===== config.mk =====
export PLATFORM = asap7
export DESIGN_NAME = onfi_sdr_sequencer
export DESIGN_NICKNAME = d
export VERILOG_FILES = /design/src/rtl/onfi_pkg.sv /design/src/rtl/onfi_rb_sync.sv /design/src/rtl/onfi_sdr_sequencer.sv
export SDC_FILE = /design/constraint.sdc
export NUM_CORES = 1
export LEC_CHECK = 0
export BUFFER_PORTS_ARGS = -buffer_cell BUFx2_ASAP7_75t_R
export CORE_AREA = 1 1 11.2 11.4
export CORNER = BC
export DETAILED_ROUTE_END_ITERATION = 6
export DIE_AREA = 0 0 12.2 12.4
export PLACE_DENSITY = 0.72
export SYNTH_ARGS = -nofsm -noshare
export SYNTH_HDL_FRONTEND = slang
export SYNTH_HIERARCHICAL = 1
export SYNTH_MINIMUM_KEEP_SIZE = 0
export SYNTH_SLANG_ARGS = --single-unit

===== constraint.sdc =====
# times in ps, capacitances in fF
create_clock -name clk -period 290 [get_ports clk]
set_input_delay 87 -clock clk [delete_from_list [all_inputs] [get_ports clk]]
set_output_delay 87 -clock clk [all_outputs]
set_load 2 [all_outputs]

===== src/rtl/onfi_pkg.sv =====
// Shared definitions for the ONFI SDR bus sequencer: op codes, FSM states,
// and helpers used to size timing counters.
package onfi_pkg;

  localparam logic [2:0] OP_CMD      = 3'd0;
  localparam logic [2:0] OP_ADDR     = 3'd1;
  localparam logic [2:0] OP_DIN      = 3'd2;
  localparam logic [2:0] OP_DOUT     = 3'd3;
  localparam logic [2:0] OP_WAIT_RDY = 3'd4;
  localparam logic [2:0] OP_DESELECT = 3'd5;
  localparam logic [2:0] OP_NOP      = 3'd6;

  typedef enum logic [2:0] {
    IDLE,
    SETUP,
    PULSE,
    HOLD,
    CEH,
    WB_WAIT,
    RB_WAIT,
    RESP
  } state_t;

  // Bits needed to hold values 0..max_val (never less than one bit).
  function automatic int unsigned cnt_width(input int unsigned max_val);
    return (max_val == 0) ? 1 : $clog2(max_val + 1);
  endfunction

  function automatic int unsigned max_u(input int unsigned a, input int unsigned b);
    return (a > b) ? a : b;
  endfunction

endpackage


===== src/rtl/onfi_rb_sync.sv =====
// Two-flop synchroniser for the asynchronous NAND ready/busy# pin.
// Resets to "ready" so a freshly reset sequencer never sees a false busy.
module onfi_rb_sync (
  input  logic clk,
  input  logic rst_n,
  input  logic rb_n_async,
  output logic rb_ready
);

  logic meta_q, sync_q;

  // Shift the raw pin through two flops before anyone looks at it.
  always_ff @(posedge clk or negedge rst_n) begin
    if (!rst_n) begin
      meta_q <= 1'b1;
      sync_q <= 1'b1;
    end else begin
      meta_q <= rb_n_async;
      sync_q <= meta_q;
    end
  end

  assign rb_ready = sync_q;

endmodule


===== src/rtl/onfi_sdr_sequencer.sv =====
// Host-side ONFI SDR sequencer: converts single-cycle bus operations into
// timed CE#/CLE/ALE/WE#/RE#/IO waveforms and waits on R/B# with a timeout.
module onfi_sdr_sequencer
  import onfi_pkg::*;
#(
  parameter int unsigned T_SETUP     = 2,
  parameter int unsigned T_WP        = 3,
  parameter int unsigned T_WH        = 2,
  parameter int unsigned T_RP        = 3,
  parameter int unsigned T_REH       = 2,
  parameter int unsigned T_WB        = 5,
  parameter int unsigned T_CEH       = 2,
  parameter int unsigned TIMEOUT_CYC = 100000
) (
  input  logic       clk,
  input  logic       rst_n,
  input  logic       req_valid,
  output logic       req_ready,
  input  logic [2:0] req_op,
  input  logic [7:0] req_data,
  output logic       rsp_valid,
  output logic [7:0] rsp_data,
  output logic       rsp_timeout,
  output logic       busy,
  input  logic       wp_n_cfg,
  output logic       CE_x_n,
  output logic       CLE_x,
  output logic       ALE_x,
  output logic       WE_x_n,
  output logic       RE_x_n,
  output logic       WP_x_n,
  output logic [7:0] io_out,
  output logic       io_oe,
  input  logic [7:0] io_in,
  input  logic       RB_x_n
);

  localparam int unsigned T_MAX = max_u(max_u(max_u(T_SETUP, T_WP), max_u(T_WH, T_RP)),
                                        max_u(T_REH, T_CEH));
  localparam int unsigned CNT_W = cnt_width(T_MAX);
  localparam int unsigned TWB_W = cnt_width(T_WB);
  localparam int unsigned TMO_W = cnt_width(TIMEOUT_CYC);

  // Phase counters are loaded with length-1 and the phase ends at zero.
  localparam logic [CNT_W-1:0] SETUP_LD  = CNT_W'(T_SETUP - 1);
  localparam logic [CNT_W-1:0] WP_LD     = CNT_W'(T_WP - 1);
  localparam logic [CNT_W-1:0] WH_LD     = CNT_W'(T_WH - 1);
  localparam logic [CNT_W-1:0] RP_LD     = CNT_W'(T_RP - 1);
  localparam logic [CNT_W-1:0] REH_LD    = CNT_W'(T_REH - 1);
  localparam logic [CNT_W-1:0] CEH_LD    = CNT_W'(T_CEH - 1);
  localparam logic [TWB_W-1:0] TWB_LD    = TWB_W'(T_WB);
  localparam logic [TMO_W-1:0] TMO_LIMIT = TMO_W'(TIMEOUT_CYC);

  state_t           state_q, state_d;
  logic [2:0]       op_q, op_d;
  logic [CNT_W-1:0] cnt_q, cnt_d;
  logic [TWB_W-1:0] twb_q, twb_d;
  logic [TMO_W-1:0] tmo_q, tmo_d;
  logic [7:0]       rdata_q, rdata_d;
  logic             ready_q, ready_d, busy_q, busy_d;
  logic             rsp_valid_q, rsp_valid_d, rsp_timeout_q, rsp_timeout_d;
  logic [7:0]       rsp_data_q, rsp_data_d;
  logic             ce_n_q, ce_n_d, cle_q, cle_d, ale_q, ale_d;
  logic             we_n_q, we_n_d, re_n_q, re_n_d, io_oe_q, io_oe_d;
  logic [7:0]       io_out_q, io_out_d;
  logic             rb_ready;

  onfi_rb_sync u_rb_sync (
    .clk       (clk),
    .rst_n     (rst_n),
    .rb_n_async(RB_x_n),
    .rb_ready  (rb_ready)
  );

  // Next-state and next-pin computation for the whole sequencer.
  always_comb begin
    state_d       = state_q;
    op_d          = op_q;
    cnt_d         = cnt_q;
    rdata_d       = rdata_q;
    ce_n_d        = ce_n_q;
    cle_d         = cle_q;
    ale_d         = ale_q;
    we_n_d        = we_n_q;
    re_n_d        = re_n_q;
    io_oe_d       = io_oe_q;
    io_out_d      = io_out_q;
    rsp_valid_d   = 1'b0;
    rsp_data_d    = 8'h00;
    rsp_timeout_d = 1'b0;
    // tWB free-runs down to zero regardless of state; timeout counter saturates.
    twb_d = (twb_q != '0) ? twb_q - TWB_W'(1) : '0;
    tmo_d = (tmo_q != TMO_LIMIT) ? tmo_q + TMO_W'(1) : tmo_q;

    case (state_q)
      IDLE: begin
        if (req_valid && ready_q) begin
          op_d = req_op;
          case (req_op)
            OP_CMD, OP_ADDR, OP_DIN: begin
              state_d  = SETUP;
              cnt_d    = SETUP_LD;
              ce_n_d   = 1'b0;
              cle_d    = (req_op == OP_CMD);
              ale_d    = (req_op == OP_ADDR);
              io_out_d = req_data;
              io_oe_d  = 1'b1;
            end
            OP_DOUT: begin
              state_d = SETUP;
              cnt_d   = SETUP_LD;
              ce_n_d  = 1'b0;
              cle_d   = 1'b0;
              ale_d   = 1'b0;
              io_oe_d = 1'b0;
            end
            OP_WAIT_RDY: begin
              state_d = WB_WAIT;
              tmo_d   = TMO_W'(1);
            end
            OP_DESELECT: begin
              state_d = CEH;
              cnt_d   = CEH_LD;
              ce_n_d  = 1'b1;
            end
            default: ; // NOP: accepted and finished in the same cycle
          endcase
        end
      end
      SETUP: begin
        if (cnt_q == '0) begin
          state_d = PULSE;
          if (op_q == OP_DOUT) begin
            re_n_d = 1'b0;
            cnt_d  = RP_LD;
          end else begin
            we_n_d = 1'b0;
            cnt_d  = WP_LD;
          end
        end else begin
          cnt_d = cnt_q - CNT_W'(1);
        end
      end
      PULSE: begin
        if (cnt_q == '0) begin
          state_d = HOLD;
          if (op_q == OP_DOUT) begin
            re_n_d  = 1'b1;
            rdata_d = io_in;
            cnt_d   = REH_LD;
          end else begin
            we_n_d = 1'b1;
            cnt_d  = WH_LD;
            if (op_q == OP_CMD) twb_d = TWB_LD;
          end
        end else begin
          cnt_d = cnt_q - CNT_W'(1);
        end
      end
      HOLD: begin
        if (cnt_q == '0) begin
          state_d = IDLE;
          cle_d   = 1'b0;
          ale_d   = 1'b0;
          io_oe_d = 1'b0;
          if (op_q == OP_DOUT) begin
            rsp_valid_d = 1'b1;
            rsp_data_d  = rdata_q;
          end
        end else begin
          cnt_d = cnt_q - CNT_W'(1);
        end
      end
      CEH: begin
        if (cnt_q == '0) state_d = IDLE;
        else             cnt_d   = cnt_q - CNT_W'(1);
      end
      WB_WAIT, RB_WAIT: begin
        // Ready is checked before the timeout so a tie resolves as ready.
        if ((twb_q == '0) && rb_ready) begin
          state_d     = IDLE;
          rsp_valid_d = 1'b1;
        end else if (tmo_q == TMO_LIMIT) begin
          state_d       = IDLE;
          rsp_valid_d   = 1'b1;
          rsp_timeout_d = 1'b1;
        end else if (twb_q == '0) begin
          state_d = RB_WAIT;
        end
      end
      RESP:    state_d = IDLE;
      default: state_d = IDLE;
    endcase

    ready_d = (state_d == IDLE);
    busy_d  = (state_d != IDLE);
  end

  // Register every state bit and every pin so outputs are glitch-free.
  always_ff @(posedge clk or negedge rst_n) begin
    if (!rst_n) begin
      state_q       <= IDLE;
      op_q          <= OP_NOP;
      cnt_q         <= '0;
      twb_q         <= '0;
      tmo_q         <= '0;
      rdata_q       <= 8'h00;
      ready_q       <= 1'b0;
      busy_q        <= 1'b0;
      rsp_valid_q   <= 1'b0;
      rsp_data_q    <= 8'h00;
      rsp_timeout_q <= 1'b0;
      ce_n_q        <= 1'b1;
      cle_q         <= 1'b0;
      ale_q         <= 1'b0;
      we_n_q        <= 1'b1;
      re_n_q        <= 1'b1;
      io_oe_q       <= 1'b0;
      io_out_q      <= 8'h00;
    end else begin
      state_q       <= state_d;
      op_q          <= op_d;
      cnt_q         <= cnt_d;
      twb_q         <= twb_d;
      tmo_q         <= tmo_d;
      rdata_q       <= rdata_d;
      ready_q       <= ready_d;
      busy_q        <= busy_d;
      rsp_valid_q   <= rsp_valid_d;
      rsp_data_q    <= rsp_data_d;
      rsp_timeout_q <= rsp_timeout_d;
      ce_n_q        <= ce_n_d;
      cle_q         <= cle_d;
      ale_q         <= ale_d;
      we_n_q        <= we_n_d;
      re_n_q        <= re_n_d;
      io_oe_q       <= io_oe_d;
      io_out_q      <= io_out_d;
    end
  end

  assign req_ready   = ready_q;
  assign busy        = busy_q;
  assign rsp_valid   = rsp_valid_q;
  assign rsp_data    = rsp_data_q;
  assign rsp_timeout = rsp_timeout_q;
  assign CE_x_n      = ce_n_q;
  assign CLE_x       = cle_q;
  assign ALE_x       = ale_q;
  assign WE_x_n      = we_n_q;
  assign RE_x_n      = re_n_q;
  assign io_oe       = io_oe_q;
  assign io_out      = io_out_q;
  assign WP_x_n      = wp_n_cfg;

endmodule


==> results.md, run 1 <==
- Outcome: finished clean
- Clock power share: approximately 18%
- DR iter-0 viols: between 60 and 70
- # Post-CTS Setup Buffers: 0
- CTS Sinks: 64
- Largest net degree at the start of global routing: 27
- Yosys synthesis warning count: 33
- Slew at the pin with the worst max-slew slack: 105 ps
- Final ANT Viol Nets: 0
- Core Region: 104 µm²
- Total GRT Usage: approximately 6.5%
- Reg clk slew, reported paths: 25 ps
- Final setup viols: 0
- Total power: 1220 µW
- Register share of total power: approximately two fifths
- RSZ-0062 raised after global routing: false
- M4 WL: 70 µm
- Final hold violations: 0
- CTS resizes: 0
- XOR/XNOR Fraction of Synth Area: 1.75%
- Critical Path RT: 323 ps
- M2 WL: 299 µm
- Share of layout cells above drive strength 1: 29.9%
- Clk Latency, worst-skew pair: 46 ps
- Max Slew Vio Count: 0
- Synthesized flop and latch total: 64
- CTS tree: built
- WL final: 773 µm
- Setup tns final: 0 ps
- M3 WL: 374 µm
- Sw power: between 400 and 500 µW
- Synth top cells by count: DFFASRHQNx1, INVx1, NAND2x1
- Critical Path End Type: flop
- Largest family of logic cells by synthesized area: simple AND/OR/NAND/NOR gates
- Adder-Cell Fraction of Synth Area: 0%
- Async SR Flop Fraction: 100%
- Fmax: 4040 MHz
- Wirelength per Cell: approximately 1.5 µm
- Clock Skew: 4.01 ps
- Fin nets: between 400 and 500
- Starting Density: 43.9%
- Die height: between 10 and 15 µm
- IO buf count: 48
- Clk buf depth: 2
- Complex-gate fraction of the synthesized area: 13.0%
- Area after DPL: 53.9 µm²
- Top-count cell post-synth: DFFASRHQNx1
- Arrival time at the worst endpoint: between 200 and 300 ps
- Min Tclk post-route: 248 ps
- Gate Count Post-Synth: 310
- # rows: 38
- Busiest grt layer: M2
- Grt M3 use: 12.9%
- Switch share: 37.5%
- GR M4 Demand/Resource: under 10%
- Worst slew margin: 67.2%
- Final Instance Area: approximately 55 µm²
- Combinational Power Share: 41.0%
- Non-Filler Instances: 507
- Critical path peak fanout: 10
- Mean Syn Cell Area: 0.148 µm²
- Synth unique cells: 29
- Crit path launch type: flop
- Die width: approximately 12 µm
- Global route total overflow: 0
- TritonCTS Buffers: 9
- DP Wirelength: 587 µm
- CTS root buf: BUFx2
- Vias in the first global route: ~2800
- Final period util: 85.4%
- Hold-fix buffers, CTS: 0
- M2 Usage GRT: 14.7%
- Die footprint: 151 µm²
- Synth area leader: DFFASRHQNx1
- R2R Setup Slk: 42 ps
- Synth Flop Type: DFFASRHQNx1
- Simple logic cell fraction of the synthesized area: 25.1%
- CP Class: reg -> reg
- Via/cell ratio: 5.97
- Sequential share of the synthesized area: 53.0%
- Antenna diode count: 0
- Residual DRC: 0
- Final worst hold slack: 31.7 ps
- First-pass GRT wire length: 1280 µm
- Pint: about 760 µW
- VDD IR-drop max: 7.89 mV
- Mapped cell area: approximately 46 µm²
- Max Cap Viol: 0
- Synth area leaders: DFFASRHQNx1, NAND2x1, OA21x2
- Area growth, synth to finish: 20.9%
- Leakage: 0.0255 µW
- Htree depth: 3
- Dpl cells: 491
- Via count: 3026
- Hold Crit Class: reg -> reg
- Router iterations before antenna repair: 2
- GPL Wtd Cong: 0.548
- Cell Pwr Density: 22100 nW/µm²
- Yosys top cell area share: 53.0%
- Ports: between 50 and 60
-- placed cells by master, fill, tap and decap left out, types with 5 or more instances in the layout --
cell	netlist	routed
OR4x1	5	5
AOI21x1	6	6
INVx1	42	42
TIEHIx1	2	64
AND4x1	6	6
AO21x1	16	16
OA21x2	25	25
OR2x2	8	8
INVx3	3	6
OAI21x1	7	7
AND3x1	17	17
DFFASRHQNx1	64	64
AND2x2	12	12
OR3x1	14	14
NAND2x1	34	34
BUFx3	3	6
NOR2x1	20	20
BUFx2	8	58
-- worst paths after layout --
kind	startpoint	endpoint	cells past startpoint
worst min register to register	u_rb_sync/meta_q	u_rb_sync/rb_ready	1
worst max-delay path	tmo_q[2]	tmo_q[16]	5
min in group asynchronous	rst_n	io_out[1]	1
max in group asynchronous	rst_n	u_rb_sync/meta_q	2
worst max register to register	tmo_q[2]	tmo_q[16]	5
worst min-delay path	u_rb_sync/meta_q	u_rb_sync/rb_ready	1
-- power by group through the flow --
stage          clock network (µW)  registers [µW]  logic [µW]
4_1_cts                       221             503         504
5_1_grt                       232             510         525
3_3_place_gp                    0             510         495
2_1_floorplan                   0             495         421
3_5_place_dp                    0             511         502
6_report                      217             503         501
-- routing by layer --
layer / up-vias / part of all wire (%)
M7: - / 0
M2: 1671 / 39
M4: 31 / 9.1
M1: 1171 / -
M6: 0 / 0
M5: 0 / 3.6
M3: 153 / 48
-- cell families (layout without fill, tap and decap cells) --
| family | count (synthesis) | count (layout) |
|---|---|---|
| flops | 64 | 64 |
| xor+xnor | 5 | 5 |
| compound gates | 57 | 57 |
| other cells | 2 | 64 |
| buf+inv | 58 | 117 |
| simple gates | 124 | 124 |
-- stage by stage --
| step | setup slack (ps) | util [%] |
|---|---|---|
| 2_1_floorplan | 57.7 | - |
| 3_3_place_gp | 37.0 | 51.7 |
| 3_5_place_dp | 36.8 | 51.7 |
| 4_1_cts | 44.2 | 53.1 |
| 5_1_grt | 38.8 | 53.1 |
| 6_report | 42.4 | 53.1 |
-- registers in the layout (all words and copies together), names as in the netlist, 2 cells and up --
signal / count
tmo_q: 17
io_out: 8
rdata_q: 8
twb_q: 3
rsp_data: 8
op_q: 3
cnt_q: 2
state_q: 3
-- cell type report --
type                       instances  area, µm²
clock buffer                      12       1.14
clock inverter                     4      0.321
fill                             540       48.8
inverter                          45       2.06
multi-input combinational        186       18.2
sequential                        64       24.3
tap                               76       2.22
tie                               64       2.80
timing repair buffer              56       4.32
-- critical path: stages (launching register included) --
cell	delay, ps
DFFASRHQNx1	56
OR5x1	47
OR4x1	51
OR4x1	37
XOR2x2	27
AND2x4	13
Power figures use the tool's default switching activity.
==> run 2: changes to the inputs <==
==> constraint.sdc (replaced) <==
# times in ps, capacitances in fF
create_clock -name clk -period 320 [get_ports clk]
set_input_delay 96 -clock clk [delete_from_list [all_inputs] [get_ports clk]]
set_output_delay 96 -clock clk [all_outputs]
set_load 2 [all_outputs]
==> run 2 against run 1 <==
Global-route usage up 0.20 points. Clock skew down 0.23 ps. Sequential cell count unchanged. Clock power down 8%. Utilization down 0.14 points. Via count down 0.30%. Hold slack better by 0.57 ps. Combinational power down 9.2%.
==> results.md, run 2 (synthesis gave the netlist of run 1 again) <==
- Outcome: finished clean
- Share of layout cells above drive strength 1: just under 30%
- Dpl cells: 490
- Max Slew Vio Count: 0
- # Post-CTS Setup Buffers: 0
- Residual DRC: 0
- GPL Wtd Cong: between 0.5 and 0.6
- Global route total overflow: 0
- DP Wirelength: around 590 µm
- Cell Pwr Density: about 20000 nW/µm²
- Max FFs per register: 17
- Total power: about 1100 µW
- Pre-CTS setup slack: around 46 ps
- Critical path startpoint: tmo_q[1]
- Critical path peak fanout: 10
- Non-Filler Instances: just over 500
- Hold-fix buffers, CTS: 0
- Critical Path RT: between 300 and 400 ps
- DR iter-0 viols: 49
- First-pass GRT wire length: 1330 µm
- Router iterations before antenna repair: 4
- Worst Slack Setup Final: about 69 ps
- Die width: 12.2 µm
- Hold Crit Class: reg -> reg
- Arrival time at the worst endpoint: 282 ps
- Fin nets: about 450
- Critical Path End Type: flop
- Vias in the first global route: 2905
- WL final: slightly below 800 µm
- Reg clk slew, reported paths: 24 ps
- CTS root buf: BUFx2
- Clk buf depth: 2
- R2r startpoint: tmo_q[1]
- Via/cell ratio: 5.97
- Setup tns final: 0 ps
- Largest net degree at the start of global routing: 28
- Min Tclk post-route: 251 ps
- Final period util: ~78%
- Core Region: 104 µm²
- VDD IR-drop max: 8.02 mV
- CTS resizes: 0
- CTS Sinks: 64
- Area growth, synth to finish: 20.6%
- Via count: 3017
- Htree depth: 3
- Total GRT Usage: 6.74%
- Starting Density: 43.9%
- CP Class: reg -> reg
- RSZ-0062 raised after global routing: false
- Fmax: approximately 4000 MHz
- CTS tree: built
- IO buf count: 48
- # rows: 38
- Wirelength per Cell: 1.56 µm
- Antenna diode count: 0
- Fillers: 540
- Slew at the pin with the worst max-slew slack: 104 ps
- Clock Skew: approximately 3.8 ps
- Leakage: 0.0253 µW
- Max Cap Viol: 0
- Hold_sp: u_rb_sync/meta_q
- Most frequent cells in the layout: DFFASRHQNx1, TIEHIx1, BUFx2, INVx1, NAND2x1
- Final ANT Viol Nets: 0
- TritonCTS Buffers: 9
- Ports: between 50 and 60
- Clk Latency, worst-skew pair: 45 ps
- Worst slew margin: 67.4%
- Final setup viols: 0
- Crit path launch type: flop
- Die footprint: 151 µm²
- Die height: approximately 12 µm
- Final worst hold slack: 32.3 ps
- Top reg by flops: tmo_q
- Final hold violations: 0
==> run 2: worst paths after layout <==
kind,endpoint,cells after the start,slack (ps)
worst max-delay path,tmo_q[16],5,69
worst min-delay path,u_rb_sync/rb_ready,1,32
worst max register to register,tmo_q[16],5,69
worst min register to register,u_rb_sync/rb_ready,1,32
max in group asynchronous,WE_x_n,2,194
min in group asynchronous,io_oe,1,60
==> run 2: routing by layer <==
metal	part of all wire (%)	track usage, %	routed length (µm)	vias to the layer above
M7	0	0	0	-
M5	3.7	2.60	29	0
M2	38	15.0	300	1669
M4	8.5	1.76	67	34
M3	50	13.8	391	146
M1	-	-	-	1168
M6	0	0	0	0
==> run 2: worst max-delay path, stage by stage (launching register included) <==
cell and delay [ps]:
DFFASRHQNx1 59, OR5x1 48, OR4x1 51, OR4x1 36
XOR2x2 27, AND2x4 13
==> run 2: per-stage QoR <==
step / utilization, % / instance area [µm²]
2_1_floorplan: - / 48.5
3_3_place_gp: 51.6 / 53.7
3_5_place_dp: 51.6 / 53.7
4_1_cts: 53.0 / 55.2
5_1_grt: 53.0 / 55.2
6_report: 53.0 / 55.2
==> run 2: layout make-up <==
| cell class | instances | area [µm²] | area share [%] |
|---|---|---|---|
| repair buffers | 55 | 4.17 | 7.56 |
| clock buffers | 13 | 1.31 | 2.38 |
| clock inverters | 2 | 0.146 | 0.264 |
| well taps | 76 | 2.22 | 4.02 |
| flip-flops and latches | 64 | 24.3 | 44.0 |
| tie cells | 64 | 2.80 | 5.07 |
| inverters | 45 | 2.06 | 3.73 |
| multi-input cells | 186 | 18.2 | 33.0 |
==> run 2: where the power goes <==
group | total [µW] | switching (µW) | internal [µW]
sequential | 455 | 86.4 | 368
clock | 199 | 105 | 93.4
combinational | 455 | 217 | 238
total | 1110 | 409 | 699
==> run 3: changes to the inputs <==
--- a/config.mk
+++ b/config.mk
@@ -5,12 +5,13 @@
 export SDC_FILE = /design/constraint.sdc
 export NUM_CORES = 1
 export LEC_CHECK = 0
+export ABC_AREA = 1
 export BUFFER_PORTS_ARGS = -buffer_cell BUFx2_ASAP7_75t_R
-export CORE_AREA = 1 1 11.2 11.4
+export CORE_AREA = 1 1 11.8 12
 export CORNER = BC
 export DETAILED_ROUTE_END_ITERATION = 6
-export DIE_AREA = 0 0 12.2 12.4
-export PLACE_DENSITY = 0.72
+export DIE_AREA = 0 0 12.8 13
+export PLACE_DENSITY = 0.74
 export SYNTH_ARGS = -nofsm -noshare
 export SYNTH_HDL_FRONTEND = slang
 export SYNTH_HIERARCHICAL = 1
==> constraint.sdc (replaced) <==
# times in ps, capacitances in fF
create_clock -name clk -period 210 [get_ports clk]
set_input_delay 63 -clock clk [delete_from_list [all_inputs] [get_ports clk]]
set_output_delay 63 -clock clk [all_outputs]
set_load 2 [all_outputs]
==> run 3 against run 2 <==
Utilization up 0.27 points. Cell area grew 12%. Critical endpoint is now io_out[3]. Worst setup slack got worse by 62 ps. Largest cell class unchanged.
==> results.md, run 3 <==
- Top-count cell post-synth: DFFASRHQNx1
- Cell Pwr Density: between 30000 and 40000 nW/µm²
- Hold Path End: u_rb_sync/meta_q
- Busiest grt layer: M3
- Clk buf depth: 2
- Wirelength per Cell: 1.40 µm
- Synthesized flop and latch total: 64
- Reg clk slew, reported paths: approximately 16 ps
- CP Class: reg -> reg
- Adder-Cell Fraction of Synth Area: 0%
- Ports: 51
- Die height: 13 µm
- Hold_sp: RB_x_n
- TritonCTS Buffers: 9
- Synth area leader: DFFASRHQNx1
- Synth Flop Type: DFFASRHQNx1
- Max Slew Vio Count: 0
- Share of layout cells above drive strength 1: 26.0%
- Die width: around 13 µm
- Complex-gate fraction of the synthesized area: 13.2%
- Clock Skew: 3.13 ps
- Core Region: 116 µm²
- Grt M3 use: between 10% and 20%
- Fmax: 4940 MHz
- Arrival time at the worst endpoint: 234 ps
- Area growth, synth to finish: 20.5%
- GR M4 Demand/Resource: 1.91%
- Via/cell ratio: approximately 5.6
- DR iter-0 viols: 54
- Yosys synthesis warning count: 33
- Largest family of logic cells by synthesized area: simple AND/OR/NAND/NOR gates
- Slew at the pin with the worst max-slew slack: around 73 ps
- IO buf count: 48
- Synth unique cells: 32
- Final period util: 96.4%
- Worst Hold Depth: 1
- Total power: 2140 µW
- First-pass GRT wire length: 1370 µm
- GPL Wtd Cong: 0.547
- Mapped cell area: just over 50 µm²
- Critical Path End Type: flop
- Total GRT Usage: 6.36%
- VDD IR-drop max: between 10 and 15 mV
- RSZ-0062 raised after global routing: false
- Max FFs per register: 17
- Simple logic cell fraction of the synthesized area: 29.6%
- Clk Latency, worst-skew pair: approximately 46 ps
- Htree depth: 3
- # Post-CTS Setup Buffers: 0
- Max Cap Viol: 0
- Fin nets: roughly 510
- Final ANT Viol Nets: 0
- Yosys top cell area share: between 40% and 50%
- Critical path peak fanout: 17
- Final hold violations: 0
- Top reg by flops: tmo_q
- Min Tclk post-route: 203 ps
- CTS tree: built
- Antenna diode count: 0
- Router iterations before antenna repair: 3
- Gate Count Post-Synth: ~370
- Synth area leaders: DFFASRHQNx1, NOR2x1, NAND2x1
- M2 Usage GRT: 13.0%
- # rows: 40
- Mean Syn Cell Area: 0.140 µm²
- Hold-fix buffers, CTS: 0
- DP Wirelength: 639 µm
- Setup tns final: 0 ps
- CTS resizes: 0
- WL final: 800 µm
- Leakage: 0.0290 µW
- Outcome: finished clean
- R2R Setup Slk: 7 ps
- Die footprint: 166 µm²
- Most frequent cells in the layout: DFFASRHQNx1, TIEHIx1, INVx1, NOR2x1
- Largest net degree at the start of global routing: 18
- Reg2reg end: io_out[3]
- Sequential share of the synthesized area: 47.3%
- CTS Sinks: between 60 and 70
- Final setup viols: 0
- Critical Path RT: 242 ps
- Reg2Reg Depth: 6
- Synth top cells by count: DFFASRHQNx1, INVx1, NOR2x1
- CTS root buf: BUFx4
- XOR/XNOR Fraction of Synth Area: 0.938%
- R2r startpoint: state_q[2]
- Starting Density: between 40% and 50%
- Global route total overflow: 0
- Hold Crit Class: in -> reg
- Vias in the first global route: 3140
- Worst slew margin: 77.0%
- Crit path launch type: flop
- Residual DRC: 0
- Async SR Flop Fraction: between 90% and 100%
- Via count: roughly 3200
[run 3: stage by stage]
step                instance area (µm²)  setup slack [ps]  hold slack, ps  cells  utilization [%]
floorplan                          54.0              17.6            34.3    427                -
global placement                   59.7              12.1            34.6    557             51.5
detailed placement                 59.7              9.74            34.5    557             51.5
CTS                                61.8              10.3            13.7    573             53.2
global route                       61.8              1.47            11.5    573             53.2
finish                             61.8              7.47            15.1    573             53.2
[run 3: kinds of logic after synthesis]
logic type             after synthesis
flip-flops                          64
XOR/XNOR                             3
buffers and inverters               78
other                                2
AND/OR/NAND/NOR                    155
AO/OA/AOI/OAI                       63
[run 3: report_power, final]
group	switching [µW]	internal, µW
Combinational	538	421
Sequential	148	624
Clock	169	237
[run 3: layout make-up]
| class | instances | area, µm² |
|---|---|---|
| timing repair buffer | 58 | 4.67 |
| clock buffer | 13 | 1.85 |
| clock inverter | 3 | 0.219 |
| inverter | 70 | 3.25 |
| sequential | 64 | 24.3 |
| multi-input combinational | 221 | 22.4 |
| fill | 637 | 54.3 |
| tie | 64 | 2.80 |
| tap | 80 | 2.33 |
[run 3: worst max path at each step]
stage                      to  slack (ps)  startpoint
CTS                 io_out[3]          10  state_q[2]
detailed placement  io_out[3]          10   req_valid
floorplan           io_out[7]          18  state_q[2]
global placement    io_out[5]          12   req_valid
global route        io_out[0]           1  state_q[2]
finish              io_out[3]           7  state_q[2]
[run 3: critical path: stages, from the launching register on]
cell and delay (ps):
DFFASRHQNx1 63, NAND3x2 27, NOR2x2 13, NAND2x2 11, AO21x2 38, NOR2x1 17
AOI21x1 12
[run 3: metal layers]
layer,wire length (µm),vias up
M4,51,40
M3,418,120
M7,0,-
M1,-,1293
M5,32,0
M2,298,1764
M6,0,0
